===== config.mk =====
export PLATFORM = asap7
export DESIGN_NAME = ym3438_slot_sequencer_flat
export DESIGN_NICKNAME = d
export VERILOG_FILES = /design/src/rtl/ym3438_slot_sequencer_if.sv /design/src/rtl/ym3438_slot_sequencer.sv /design/src/flat_wrapper.sv
export SDC_FILE = /design/constraint.sdc
export NUM_CORES = 1
export LEC_CHECK = 0
export ABC_AREA = 1
export ABC_CLOCK_PERIOD_IN_PS = 360
export BUFFER_PORTS_ARGS = -buffer_cell BUFx2_ASAP7_75t_R
export CORE_MARGIN = 1
export CORE_UTILIZATION = 50
export CORNER = TC
export CTS_CLUSTER_DIAMETER = 5
export DETAILED_ROUTE_END_ITERATION = 10
export PLACE_DENSITY_LB_ADDON = 0.12
export RECOVER_POWER = 25
export SETUP_SLACK_MARGIN = 5.0
export SLEW_MARGIN = 25
export SYNTH_ARGS = -nofsm -noshare
export SYNTH_HDL_FRONTEND = slang
export SYNTH_SLANG_ARGS = --single-unit

===== constraint.sdc =====
# times in ps, capacitances in fF
create_clock -name MCLK -period 360 [get_ports MCLK]
set_input_delay 72 -clock MCLK [delete_from_list [all_inputs] [get_ports MCLK]]
set_output_delay 72 -clock MCLK [all_outputs]
set_load 2 [all_outputs]

===== src/rtl/ym3438_slot_sequencer_if.sv =====
// Debug-read handshake bundle between the slot sequencer and its requester.
// The requester drives dbg_req/dbg_slot; the sequencer returns the chain timing strobes and status.
interface ym3438_slot_sequencer_if;
   logic       dbg_req;
   logic [4:0] dbg_slot;
   logic       dbg_load;
   logic       dbg_shift;
   logic       dbg_busy;
   logic       dbg_done;
   logic       dbg_err;

   modport master (
      output dbg_req, dbg_slot,
      input  dbg_load, dbg_shift, dbg_busy, dbg_done, dbg_err
   );

   modport slave (
      input  dbg_req, dbg_slot,
      output dbg_load, dbg_shift, dbg_busy, dbg_done, dbg_err
   );
endinterface


===== src/rtl/ym3438_slot_sequencer.sv =====
// OPN2 master phase divider (c1/c2), 24-slot frame counter and debug-chain read scheduler.
// Every state element runs on MCLK; c1/c2 are enables, never clocks.
module ym3438_slot_sequencer #(
   parameter int CLK_DIV   = 6,
   parameter int SLOTS     = 24,
   parameter int DBG_WIDTH = 10
) (
   input  logic                          MCLK,
   input  logic                          IC,
   output logic                          c1,
   output logic                          c2,
   output logic [4:0]                    slot,
   output logic                          sync,
   ym3438_slot_sequencer_if.slave        dbg
);

   localparam int PW = $clog2(CLK_DIV);
   localparam int CW = $clog2(DBG_WIDTH + 1);

   typedef enum logic [2:0] {
      S_IDLE,
      S_WAIT,
      S_LOAD,
      S_SHIFT,
      S_DONE
   } state_t;

   logic [PW-1:0] p;
   logic [4:0]    slot_next;
   logic [4:0]    target;
   logic [CW-1:0] cnt;
   logic          req_q;
   logic          err_flag;
   logic          c2_tick;
   state_t        state;

   // The prescaler rests at 0 during reset, so the enables are masked by IC to stay low there.
   assign c2_tick   = (p == PW'(CLK_DIV / 2));
   assign c1        = IC & (p == '0);
   assign c2        = IC & c2_tick;
   assign slot_next = (slot == 5'(SLOTS - 1)) ? 5'd0 : slot + 5'd1;
   assign sync      = (slot == 5'(SLOTS - 1));

   always_ff @(posedge MCLK or negedge IC) begin
      if (!IC) begin
         p    <= '0;
         slot <= 5'd0;
      end else begin
         p <= (p == PW'(CLK_DIV - 1)) ? '0 : p + 1'b1;
         if (c2_tick) begin
            slot <= slot_next;
         end
      end
   end

   // A target equal to the current slot is only matched on its next occurrence a frame later.
   always_ff @(posedge MCLK or negedge IC) begin
      if (!IC) begin
         state    <= S_IDLE;
         req_q    <= 1'b0;
         target   <= 5'd0;
         cnt      <= '0;
         err_flag <= 1'b0;
      end else begin
         req_q <= dbg.dbg_req;
         case (state)
            S_IDLE: begin
               if (dbg.dbg_req && !req_q) begin
                  if ({1'b0, dbg.dbg_slot} < 6'(SLOTS)) begin
                     target <= dbg.dbg_slot;
                     state  <= S_WAIT;
                  end else begin
                     err_flag <= 1'b1;
                     state    <= S_DONE;
                  end
               end
            end
            S_WAIT: begin
               if (c2_tick && (slot_next == target)) begin
                  state <= S_LOAD;
               end
            end
            S_LOAD: begin
               if (c2_tick) begin
                  cnt   <= '0;
                  state <= S_SHIFT;
               end
            end
            S_SHIFT: begin
               if (c2_tick) begin
                  cnt <= cnt + 1'b1;
                  if (cnt == CW'(DBG_WIDTH - 1)) begin
                     state <= S_DONE;
                  end
               end
            end
            S_DONE: begin
               err_flag <= 1'b0;
               state    <= S_IDLE;
            end
            default: state <= S_IDLE;
         endcase
      end
   end

   assign dbg.dbg_load  = (state == S_LOAD);
   assign dbg.dbg_shift = (state == S_SHIFT);
   assign dbg.dbg_busy  = (state != S_IDLE);
   assign dbg.dbg_done  = (state == S_DONE);
   assign dbg.dbg_err   = (state == S_DONE) && err_flag;

endmodule


===== src/flat_wrapper.sv =====
// flat-port wrapper written by rule: the top's interface ports become plain ports
module ym3438_slot_sequencer_flat 
#(
   parameter int CLK_DIV   = 6,
   parameter int SLOTS     = 24,
   parameter int DBG_WIDTH = 10
)
  (MCLK, IC, c1, c2, slot, sync, dbg_dbg_req, dbg_dbg_slot, dbg_dbg_load, dbg_dbg_shift, dbg_dbg_busy, dbg_dbg_done, dbg_dbg_err);
  ym3438_slot_sequencer_if dbg_i ();
  input  logic MCLK;
  input  logic IC;
  output logic c1;
  output logic c2;
  output logic [4:0] slot;
  output logic sync;
  input wire logic [$bits(dbg_i.dbg_req)-1:0] dbg_dbg_req;
  input wire logic [$bits(dbg_i.dbg_slot)-1:0] dbg_dbg_slot;
  output wire logic [$bits(dbg_i.dbg_load)-1:0] dbg_dbg_load;
  output wire logic [$bits(dbg_i.dbg_shift)-1:0] dbg_dbg_shift;
  output wire logic [$bits(dbg_i.dbg_busy)-1:0] dbg_dbg_busy;
  output wire logic [$bits(dbg_i.dbg_done)-1:0] dbg_dbg_done;
  output wire logic [$bits(dbg_i.dbg_err)-1:0] dbg_dbg_err;
  assign dbg_i.dbg_req = dbg_dbg_req;
  assign dbg_i.dbg_slot = dbg_dbg_slot;
  assign dbg_dbg_load = dbg_i.dbg_load;
  assign dbg_dbg_shift = dbg_i.dbg_shift;
  assign dbg_dbg_busy = dbg_i.dbg_busy;
  assign dbg_dbg_done = dbg_i.dbg_done;
  assign dbg_dbg_err = dbg_i.dbg_err;
  ym3438_slot_sequencer #(.CLK_DIV(CLK_DIV), .SLOTS(SLOTS), .DBG_WIDTH(DBG_WIDTH)) u_core (.MCLK(MCLK), .IC(IC), .c1(c1), .c2(c2), .slot(slot), .sync(sync), .dbg(dbg_i));
endmodule

Word level (Yosys, flattened, before mapping) --
Cells that the tools add are included.
Storage, ports and cells: bits in registers 22, input port bits 8, output and inout port bits 13
Operators by class: add/sub/neg operators 3, order comparisons 1, eq/ne operators 15, mux-type cells 15, bitwise logic cells 2, reductions and logical operators 13
Operators with widths (count):
- $mux 3 | 7
- $pmux 3 s4 | 1
- $ne 2x1->1 const B | 5
- $eq 3x2->1 const B | 3
- $reduce_and 3->1 | 3
- $mux 4 | 2
- $pmux 4 s2 | 1
- $eq 3x3->1 const B | 2
- $logic_not 3->1 | 2
- $add 5x1->5 const B | 1
- $eq 5x5->1 | 1
- $eq 5x5->1 const B | 1
- $lt 5x5->1 const B | 1
- $mux 5 | 1
- $reduce_and 5->1 | 1
- $add 4x1->4 const B | 1
- $eq 4x4->1 const B | 1
- $reduce_bool 2->1 | 2
- $add 3x1->3 const B | 1
- $eq 3x1->1 const B | 1
- $logic_and 1x1->1 | 3
- $reduce_bool 3->1 | 1
- $and 1x1->1 | 2
- $mux 1 | 2
- other kinds (3) | 3

Longest topological paths before layout --
Gate-level depths: netlist of the first run.
depth in word-level cells 6, mapped depth 10, gate-level depth less buffers 10

Worst setup path after synthesis of the first run --
No wires, ideal clock.
path kind register -> register, from register u_core.slot[2], to register u_core.state[1], arrival 232.1 ps, required time 335.1 ps, slack 103.0 ps, cell stages (with the launch flop) 9, buffers on the path 0, clock period less this slack 257.0 ps, cell sequence DFFASRHQNx1 -> INVx2 -> NAND2x2 -> NAND2x2 -> OAI21x1 -> XNOR2x1 -> OAI21x1 -> NAND2x2 -> AOI21x1
Between the ends: word-level cells in the longest chain between the ends 6, elaborated cells between the ends (all ways) 7, those cells by class 1 x add/sub; 3 x eq/ne; 1 x mux; 2 x reduce/logical
RTL lines:
- from (decl) | line ym3438_slot_sequencer.sv:12 | output logic [4:0] slot,
- from (signal assigned) | line ym3438_slot_sequencer.sv:51 | slot <= slot_next;
- $add 5x1->5 / $eq 5x5->1 (equally long branches) | line ym3438_slot_sequencer.sv:41 | assign slot_next = (slot == 5'(SLOTS - 1)) ? 5'd0 : slot + 5'd1;
- $mux 5 (*) | line ym3438_slot_sequencer.sv:41
- $eq 5x5->1 (*) | line ym3438_slot_sequencer.sv:79 | if (c2_tick && (slot_next == target)) begin
- $logic_and 1x1->1 (*) | line ym3438_slot_sequencer.sv:79
- $ne 2x1->1 (no source line) (*)
- $reduce_and 5->1 (no source line) (*)
- to (signal assigned) | line ym3438_slot_sequencer.sv:80 | state <= S_LOAD;
- to (signal assigned) | line ym3438_slot_sequencer.sv:86 | state <= S_SHIFT;
- to (signal assigned) | line ym3438_slot_sequencer.sv:93 | state <= S_DONE;
- to (decl) | line ym3438_slot_sequencer.sv:35 | state_t state;
Mark *: on every way between the ends. The rest lies on a longest branch, timed or not. A chain may end at the register's enable or synchronous reset.

Final worst setup path of the first run --
from register u_core.slot[0], to output sync
Between the ends: word-level cells in the longest chain between the ends 1
RTL lines:
- $eq 5x5->1 | line ym3438_slot_sequencer.sv:42 | assign sync = (slot == 5'(SLOTS - 1));
- to (decl) | line flat_wrapper.sv:15 | output logic sync;
Every way passes these cells.

==> results.cfg, run 1 <==
[worst_setup_path]
crit_family = flip-flops
cp.arrival_ps = 268
worstSetupPathType = flop to output pin
cp_cell_sequence = NOR3x2 > NAND2x1 > NOR2x1 > BUFx2
cpMaxStageDelayCell = DFFASRHQNx1
worst_setup_path_start_kind = flop
cp.required_ps = 288
critical_path.n_buffers_inverters = 1
cp_slowest_stage_delay_ps = 111
end_kind = output pin
critPathMaxFanout = 8

[synth]
yosys.area_share.adder_pct = 0
synthCells = 167
synth-simple-area-share_pct = 30.7
ys_seq_area_share_pct = 37.6
synthFlopType = DFFASRHQNx1
ys.warnings.count = 1
synth-compound-area-share_pct = 16.2
ys_seq_elements = 22
synth_xor_area_share_pct = 4.47
synthesis.area_um2 = 22.2
synth_top_area_cell = DFFASRHQNx1
synth_comb_area_leader = simple AND/OR/NAND/NOR gates
synth_area_leaders = DFFASRHQNx1, NOR2x1, AO21x1
yosysTopAreaCellShare_pct = 37.6
async_flop_share_pct = 100
avgSynthCellArea_um2 = 0.133
yosys.cell_types.count = 32

[die]
die_w_um = 8.66
num_io_pins = 21
die_area_um2 = 75.0
start_util_pct = 52.0
die_h_um = 8.66
core_region_area_um2 = 42.7
num_rows = 24

[cells_and_area]
area_growth_pct = 14.6
nFillCells = 243
nNetsFinal = 216
design_area_um2 = 25.4
finalNonFillerCells = 254
final_util_pct = 59.6
diodes = 0
drive_above_1_share_pct = 26.7

[cts]
cts_setup_buffers = 0
ctsLongestPathBuffers = 2
root_buffer = BUFx2
cts_tree = done
cts_hold_buf = 0
clkLatencyLatePin_ps = 48
cts_buffers = 3
clkTransAtPathRegs_ps = 35
postCtsResizedCells = 0
htreeDepth = 1
clock_sinks = 22

[place]
gp_congestion = 0.493
dpl.cell_count = 251
post-place-ws_ps = 59.0
port_buffers = 20
placed_cell_area_um2 = 25.2
dpl.hpwl_um = 293

[sta]
hold_viol = 0
setup_viol = 0
whs_ps = 9.11
slew_violations = 0
slew_headroom_pct = 64.3
worstMarginPinSlew_ps = 114
rsz0062_at_grt = no
setup_tns_ps = 0
fmax_ghz = 2.94
fin_skew_ps = 4.46
fin_ws_ps = 20.1
period_share_pct = 94.4
fin_crit_ps = 340

[routing]
wl_m2_um = 136
avgViaCountPerCell = 5.73
post-route-drc-count = 0
initialDrtViolationCount = 7
vias = 1456
totalWireLength_um = 358
wl_m4_um = 35
detail_route.wl_per_cell_um = 1.41
m3_length_um = 177
drtAntennaViolNets = 0
drt_first_pass_iters = 2

[global_route]
grt_pass1_vias = 1383
grt_pass1_wl_um = 606
grt-ovfl-total = 0
grt_max_degree = 22
grtUsageTotal_pct = 6.31

[power]
peakVddDrop_mv = 1.06
p_int_uw = 61.1
clock_power_share_pct = 34.3
power_uw = 85.8
combinationalPowerShare_pct = 5.9
pwr_density_cell_nw_per_um2 = 3370
seqPwrFrac_pct = 59.8
power.leakage_nw = 21.4
swShare_pct = 28.7
power.switching_uw = 24.6

[run]
max_cap_viol_count = 0

[min_path]
hold_class = input port to async pin

[run_status]
status = completed
[power by group through the flow]
stage | logic, mW | clock network (mW) | registers [mW]
floorplan | 0.00182 | 0 | 0.0532
global placement | 0.00514 | 0 | 0.0531
detailed placement | 0.00517 | 0 | 0.0532
CTS | 0.00517 | 0.0303 | 0.0513
global route | 0.00560 | 0.0316 | 0.0512
finish | 0.00510 | 0.0294 | 0.0513
[cell families (layout without fill, tap and decap cells)]
family / after synthesis / after routing
AO/OA/AOI/OAI: 35 / 35
XOR/XNOR: 6 / 6
buffers and inverters: 38 / 56
flip-flops: 22 / 22
other: 1 / 22
AND/OR/NAND/NOR: 65 / 65
[layout make-up]
cell class                      count  area (µm²)  area share, %
Inverter                           32        1.57           6.19
Tap cell                           48        1.40           5.50
Clock buffer                        3       0.219          0.860
Multi-Input combinational cell    106        11.4           44.8
Timing Repair Buffer               21        1.53           6.02
Tie cell                           22       0.962           3.78
Sequential cell                    22        8.34           32.8
[registers in the layout (all words and copies together) (netlist names)]
signal / count
u_core.state: 3
u_core.cnt: 4
u_core.p: 3
u_core.slot: 5
u_core.target: 5
u_core.err_flag: 1
u_core.req_q: 1
[placed cells by master, fill, tap and decap left out, drive strengths merged]
| cell type | instances |
|---|---|
| AND2 | 6 |
| AND3 | 14 |
| AO21 | 16 |
| AO32 | 2 |
| AOI21 | 9 |
| BUF | 24 |
| DFFASRHQN | 22 |
| INV | 32 |
| NAND2 | 18 |
| NAND3 | 4 |
| NOR2 | 20 |
| NOR3 | 2 |
| OA21 | 2 |
| OA211 | 1 |
| OAI21 | 5 |
| OR4 | 1 |
| TIEHI | 22 |
| XNOR2 | 3 |
| XOR2 | 3 |
[layer usage]
metal	vias to the layer above	part of all wire [%]	track usage [%]
M1	574	-	-
M2	799	38	13.3
M3	72	49	12.4
M4	11	9.8	3.27
M5	0	2.2	1.77
M6	0	0	0
M7	-	0	0
[synthesized netlist by cell type, types with 2 or more instances]
cell	n
NAND3x1	3
NOR2x1	18
INVx1	24
AND3x1	14
OA21x2	2
AND2x2	6
NAND2x1	13
AOI21x1	9
BUFx6f	2
OAI21x1	5
DFFASRHQNx1	22
INVx3	4
INVx2	4
AO32x1	2
XNOR2x2	2
NAND2x2	5
AO21x1	15
XOR2x2	2
NOR2x2	2
[final timing paths]
kind	slack [ps]	end	cells after the start	from
worst max register to register	61	u_core.state[1]$_DFFE_PN0P_	9	u_core.slot[0]$_DFFE_PN0P_
max in group asynchronous	279	u_core.state[0]$_DFFE_PN0P_	2	IC
worst min-delay path	9	u_core.p[1]$_DFF_PN0_	1	IC
worst min register to register	57	u_core.err_flag$_DFFE_PN0P_	1	u_core.err_flag$_DFFE_PN0P_
worst max-delay path	20	sync	4	u_core.slot[0]$_DFFE_PN0P_
min in group MCLK	23	u_core.req_q$_DFF_PN0_	1	dbg_dbg_req
No activity file was read; power rests on OpenSTA's default activity.
==> run 2, diff against run 1 <==
--- a/config.mk
+++ b/config.mk
@@ -6,13 +6,14 @@
 export NUM_CORES = 1
 export LEC_CHECK = 0
 export ABC_AREA = 1
-export ABC_CLOCK_PERIOD_IN_PS = 360
+export ABC_CLOCK_PERIOD_IN_PS = 340
 export BUFFER_PORTS_ARGS = -buffer_cell BUFx2_ASAP7_75t_R
 export CORE_MARGIN = 1
 export CORE_UTILIZATION = 50
 export CORNER = TC
 export CTS_CLUSTER_DIAMETER = 5
 export DETAILED_ROUTE_END_ITERATION = 10
+export MAX_ROUTING_LAYER = M5
 export PLACE_DENSITY_LB_ADDON = 0.12
 export RECOVER_POWER = 25
 export SETUP_SLACK_MARGIN = 5.0
==> constraint.sdc (replaced) <==
# times in ps, capacitances in fF
create_clock -name MCLK -period 340 [get_ports MCLK]
set_input_delay 85 -clock MCLK [delete_from_list [all_inputs] [get_ports MCLK]]
set_output_delay 85 -clock MCLK [all_outputs]
set_load 2 [all_outputs]
==> run 2 against run 1 <==
Clock power is 21% higher; routed wire length is 2.2% lower; worst hold slack better by 23 ps; first-iteration DRC count grew to 3.6 times the previous value; combinational power is 6.1% higher; count of clock-buffer cells in the layout stayed put; sequential power is 5.7% higher; flip-flop and latch count stayed put; critical endpoint unchanged; largest cell class unchanged; largest power group unchanged.
==> results.cfg, run 2 (synthesis results as in run 1) <==
[run_status]
status = completed

[sta]
period_share_pct = 94.8
fin_ws_ps = 17.5
hold_viol = 0
rsz0062_at_grt = no
setup_tns_ps = 0
whs_ps = 31.6
slew_violations = 0
fin_skew_ps = 5.90
fin_crit_ps = 322
slew_headroom_pct = 70.1
worstMarginPinSlew_ps = 95.6
fmax_ghz = 3.10
setup_viol = 0

[global_route]
grt_max_degree = 23
grt_pass1_vias = 1399
grt-ovfl-total = 0
grt_pass1_wl_um = 614
grtUsageTotal_pct = 8.24

[cts]
clkLatencyLatePin_ps = 50
ctsLongestPathBuffers = 2
root_buffer = BUFx2
htreeDepth = 1
cts_buffers = 3
cts_tree = done
clkTransAtPathRegs_ps = 42
cts_hold_buf = 0
clock_sinks = 22

[place]
port_buffers = 20
dpl.cell_count = 252
post-place-ws_ps = 43.9
dpl.hpwl_um = 287
placed_cell_area_um2 = 25.3
gp_congestion = 0.532

[die]
core_region_area_um2 = 42.7
die_area_um2 = 75.0
die_h_um = 8.66
num_io_pins = 21
num_rows = 24
start_util_pct = 52.0
die_w_um = 8.66

[min_path]
hp-start = dbg_dbg_req
hold_depth = 1
hold_path_end = u_core.req_q$_DFF_PN0_
hold_class = input port to flop

[routing]
totalWireLength_um = 350
drtAntennaViolNets = 0
drt_first_pass_iters = 4
avgViaCountPerCell = 5.50
wl_m2_um = 158
wl_m4_um = 16
post-route-drc-count = 0
detail_route.wl_per_cell_um = 1.36
initialDrtViolationCount = 25
vias = 1419
m3_length_um = 163

[worst_setup_path]
worst_setup_path_start_kind = flop
crit_family = flip-flops
r2r_end = u_core.state[1]$_DFFE_PN0P_
reg2reg_slack_ps = 56
cp_cell_sequence = NOR3x2 > NAND2x1 > NOR2x1 > BUFx2
critPathMaxFanout = 5
cp.required_ps = 255
cp_slowest_stage_delay_ps = 87
reg2regPathDepth = 10
cp.arrival_ps = 237
critical_path.n_buffers_inverters = 1
regToRegStartpoint = u_core.slot[0]$_DFFE_PN0P_
cpMaxStageDelayCell = DFFASRHQNx1
worstSetupPathType = flop to output pin
end_kind = output pin

[cells_and_area]
area_growth_pct = 16.1
finalNonFillerCells = 258
design_area_um2 = 25.8
diodes = 0
reg_top3 = u_core.slot: 5 flops, u_core.target: 5 flops, u_core.cnt: 4 flops
drive_above_1_share_pct = 28.1
final_cell_mix = INVx1, BUFx2, DFFASRHQNx1, TIEHIx1, NOR2x1
final_util_pct = 60.3
nNetsFinal = 219

[power]
power_uw = 95.1
peakVddDrop_mv = 1.04
pwr_density_cell_nw_per_um2 = 3690
power.leakage_nw = 22.1

[run]
max_cap_viol_count = 0
[run 2: changes by cell type in the layout (fill, tap and decap cells not counted)]
cell	delta
BUFx3	+3
INVx3	+1
[run 2: how the worst max path moves through the flow]
| stage | start | endpoint | slack, ps | cells after the start |
|---|---|---|---|---|
| 6_report | u_core.slot[2]$_DFFE_PN0P_ | sync | 18 | 4 |
| 5_1_grt | u_core.slot[2]$_DFFE_PN0P_ | sync | 9 | 4 |
| 4_1_cts | u_core.slot[2]$_DFFE_PN0P_ | sync | 15 | 4 |
| 3_5_place_dp | u_core.slot[0]$_DFFE_PN0P_ | u_core.state[1]$_DFFE_PN0P_ | 44 | 9 |
| 3_3_place_gp | u_core.slot[0]$_DFFE_PN0P_ | u_core.state[1]$_DFFE_PN0P_ | 48 | 9 |
| 2_1_floorplan | u_core.slot[2]$_DFFE_PN0P_ | u_core.state[1]$_DFFE_PN0P_ | 83 | 8 |
[run 2: power by group]
group	internal (mW)	switching, mW
Combinational	0.00129	0.00410
Sequential	0.0541	0.000131
Clock	0.0104	0.0251
[run 2: final cells by class]
cell class	instances	area, µm²
fill	253	16.9
multi-input combinational	106	11.4
sequential	22	8.34
timing repair buffer	24	1.79
inverter	32	1.57
tap	48	1.40
tie	22	0.962
clock buffer	3	0.219
clock inverter	1	0.0729
[run 2: what timing repair did]
action	4_1_cts	5_1_grt
gates resized for setup	0	0
setup buffers	2	0
endpoints found under the setup margin	1	0
[run 2: per-layer routing]
metal / share of wire, % / up-vias / global-route usage [%]
M2: 45 / 764 / 15.7
M5: 3.4 / 0 / 2.51
M4: 4.6 / 13 / 1.14
M7: 0 / - / -
M1: - / 581 / -
M6: 0 / 0 / -
M3: 47 / 61 / 11.6
[run 2: worst register-to-register path, delay by kind of cell, from the launching register on]
kind | cells | stage delay (ps)
buffers and inverters | 2 | 54
flip-flops | 1 | 80
AND/OR/NAND/NOR | 4 | 52
AO/OA/AOI/OAI | 4 | 81
==> run 3, diff against run 2 <==
--- a/config.mk
+++ b/config.mk
@@ -9,7 +9,7 @@
 export ABC_CLOCK_PERIOD_IN_PS = 340
 export BUFFER_PORTS_ARGS = -buffer_cell BUFx2_ASAP7_75t_R
 export CORE_MARGIN = 1
-export CORE_UTILIZATION = 50
+export CORE_UTILIZATION = 55
 export CORNER = TC
 export CTS_CLUSTER_DIAMETER = 5
 export DETAILED_ROUTE_END_ITERATION = 10
==> run 3 against run 2 <==
Sequential share of layout area increased by 0.055 points; utilization increased by 5.2 points; critical endpoint unchanged; via count increased by 0.56%; worst setup slack improved by 4.2 ps; die area decreased by 7.0%; routed wire length decreased by 5.1%; clock power increased by 17%; highest routed layer unchanged.
==> results.cfg, run 3 (synthesis results as in run 1) <==
[sta]
fmax_ghz = 3.14
setup_tns_ps = 0
worstMarginPinSlew_ps = 98.4
setup_viol = 0
period_share_pct = 93.6
hold_viol = 0
fin_crit_ps = 318
fin_skew_ps = 4.72
slew_headroom_pct = 69.2
slew_violations = 0
rsz0062_at_grt = no

[cells_and_area]
final_cell_mix = INVx1, BUFx2, DFFASRHQNx1, TIEHIx1, NOR2x1
final_util_pct = 65.6
nFillCells = 218
design_area_um2 = 25.7
area_growth_pct = 15.9
diodes = 0
nNetsFinal = 218
drive_above_1_share_pct = 27.8
reg_top3 = u_core.slot: 5 flops, u_core.target: 5 flops, u_core.cnt: 4 flops
finalNonFillerCells = 255

[cts]
root_buffer = BUFx2
cts_setup_buffers = 1
clock_sinks = 22
ctsLongestPathBuffers = 2
cts_hold_buf = 0
cts_buffers = 3
postCtsResizedCells = 0
clkLatencyLatePin_ps = 48
htreeDepth = 1
cts_tree = done
clkTransAtPathRegs_ps = 38

[worst_setup_path]
cp.arrival_ps = 233
worstSetupPathType = flop to output pin
r2r_end = u_core.state[1]$_DFFE_PN0P_
regToRegStartpoint = u_core.slot[1]$_DFFE_PN0P_
reg2reg_slack_ps = 62
cp.required_ps = 255
cpMaxStageDelayCell = DFFASRHQNx1
worst_setup_path_start_kind = flop
reg2regPathDepth = 9
cp_cell_sequence = BUFx3 > NOR3x2 > NAND2x1 > NOR2x1 > BUFx2
cp_slowest_stage_delay_ps = 60
critPathMaxFanout = 8
end_kind = output pin

[run_status]
status = completed

[die]
core_region_area_um2 = 39.2
num_io_pins = 21
die_w_um = 8.35
die_area_um2 = 69.7
die_h_um = 8.35
num_rows = 23
start_util_pct = 56.6

[routing]
avgViaCountPerCell = 5.60
initialDrtViolationCount = 5
vias = 1427
detail_route.wl_per_cell_um = 1.30
drt_first_pass_iters = 2
totalWireLength_um = 332
drtAntennaViolNets = 0
post-route-drc-count = 0

[global_route]
grt_pass1_vias = 1347
grtUsageTotal_pct = 8.40
grt_pass1_wl_um = 568
grt-ovfl-total = 0
grt_max_degree = 23

[place]
placed_cell_area_um2 = 25.3
gp_congestion = 0.548
port_buffers = 20
dpl.hpwl_um = 278
dpl.cell_count = 250

[power]
p_int_uw = 74.4
swShare_pct = 26.5
peakVddDrop_mv = 1.98
seqPwrFrac_pct = 53.6
power.switching_uw = 26.9
clock_power_share_pct = 41.1
pwr_density_cell_nw_per_um2 = 3940
combinationalPowerShare_pct = 5.3
power.leakage_nw = 22.0

[min_path]
hold_class = input port to flop
hold_path_end = u_core.req_q$_DFF_PN0_
hold_depth = 1
hp-start = dbg_dbg_req

[run]
max_cap_viol_count = 0
-- run 3: worst max-delay path by stage --
stage                                           from                     endpoint  slack (ps)  cells after the start
final                     u_core.slot[0]$_DFFE_PN0P_                         sync          22                      5
after global routing      u_core.slot[0]$_DFFE_PN0P_                         sync          11                      5
after global placement    u_core.slot[1]$_DFFE_PN0P_                         sync          56                      4
after detailed placement  u_core.slot[1]$_DFFE_PN0P_  u_core.state[1]$_DFFE_PN0P_          52                      7
after CTS                 u_core.slot[0]$_DFFE_PN0P_                         sync          20                      5
after floorplan           u_core.slot[2]$_DFFE_PN0P_  u_core.state[1]$_DFFE_PN0P_          83                      8
-- run 3: layout make-up --
| cell class | instances | area, µm² | share of cell area (%) |
|---|---|---|---|
| repair buffers | 23 | 1.71 | 6.63 |
| tie cells | 22 | 0.962 | 3.74 |
| well taps | 46 | 1.34 | 5.22 |
| multi-input cells | 106 | 11.4 | 44.3 |
| inverters | 32 | 1.57 | 6.12 |
| flip-flops and latches | 22 | 8.34 | 32.4 |
| clock buffers | 4 | 0.394 | 1.53 |
-- run 3: metrics by stage --
stage	setup WS, ps	hold slack, ps	total power, mW
6_report	21.8	34.5	0.101
5_1_grt	11.3	32.4	0.104
4_1_cts	20.0	33.6	0.102
3_5_place_dp	51.7	56.6	0.0617
3_3_place_gp	56.3	55.2	0.0616
2_1_floorplan	83.0	53.7	0.0582
-- run 3: power groups by stage --
stage	sequential, mW	combinational [mW]	clock (mW)
CTS	0.0542	0.00540	0.0424
finish	0.0543	0.00536	0.0417
floorplan	0.0563	0.00192	0
global placement	0.0563	0.00535	0
global route	0.0542	0.00581	0.0439
detailed placement	0.0563	0.00540	0
-- run 3: critical path: cells and delay by family (launching register included) --
family / cells / cell delay, ps
AND/OR/NAND/NOR: 3 / 65
flip-flops: 1 / 60
buffers and inverters: 2 / 59
-- run 3: layer usage --
layer | vias up | global-route usage (%) | wire, µm
M7 | - | - | 0
M6 | 0 | - | 0
M5 | 0 | 1.97 | 9
M4 | 11 | 1.69 | 22
M3 | 59 | 13.0 | 161
M2 | 777 | 14.7 | 139
M1 | 580 | - | -
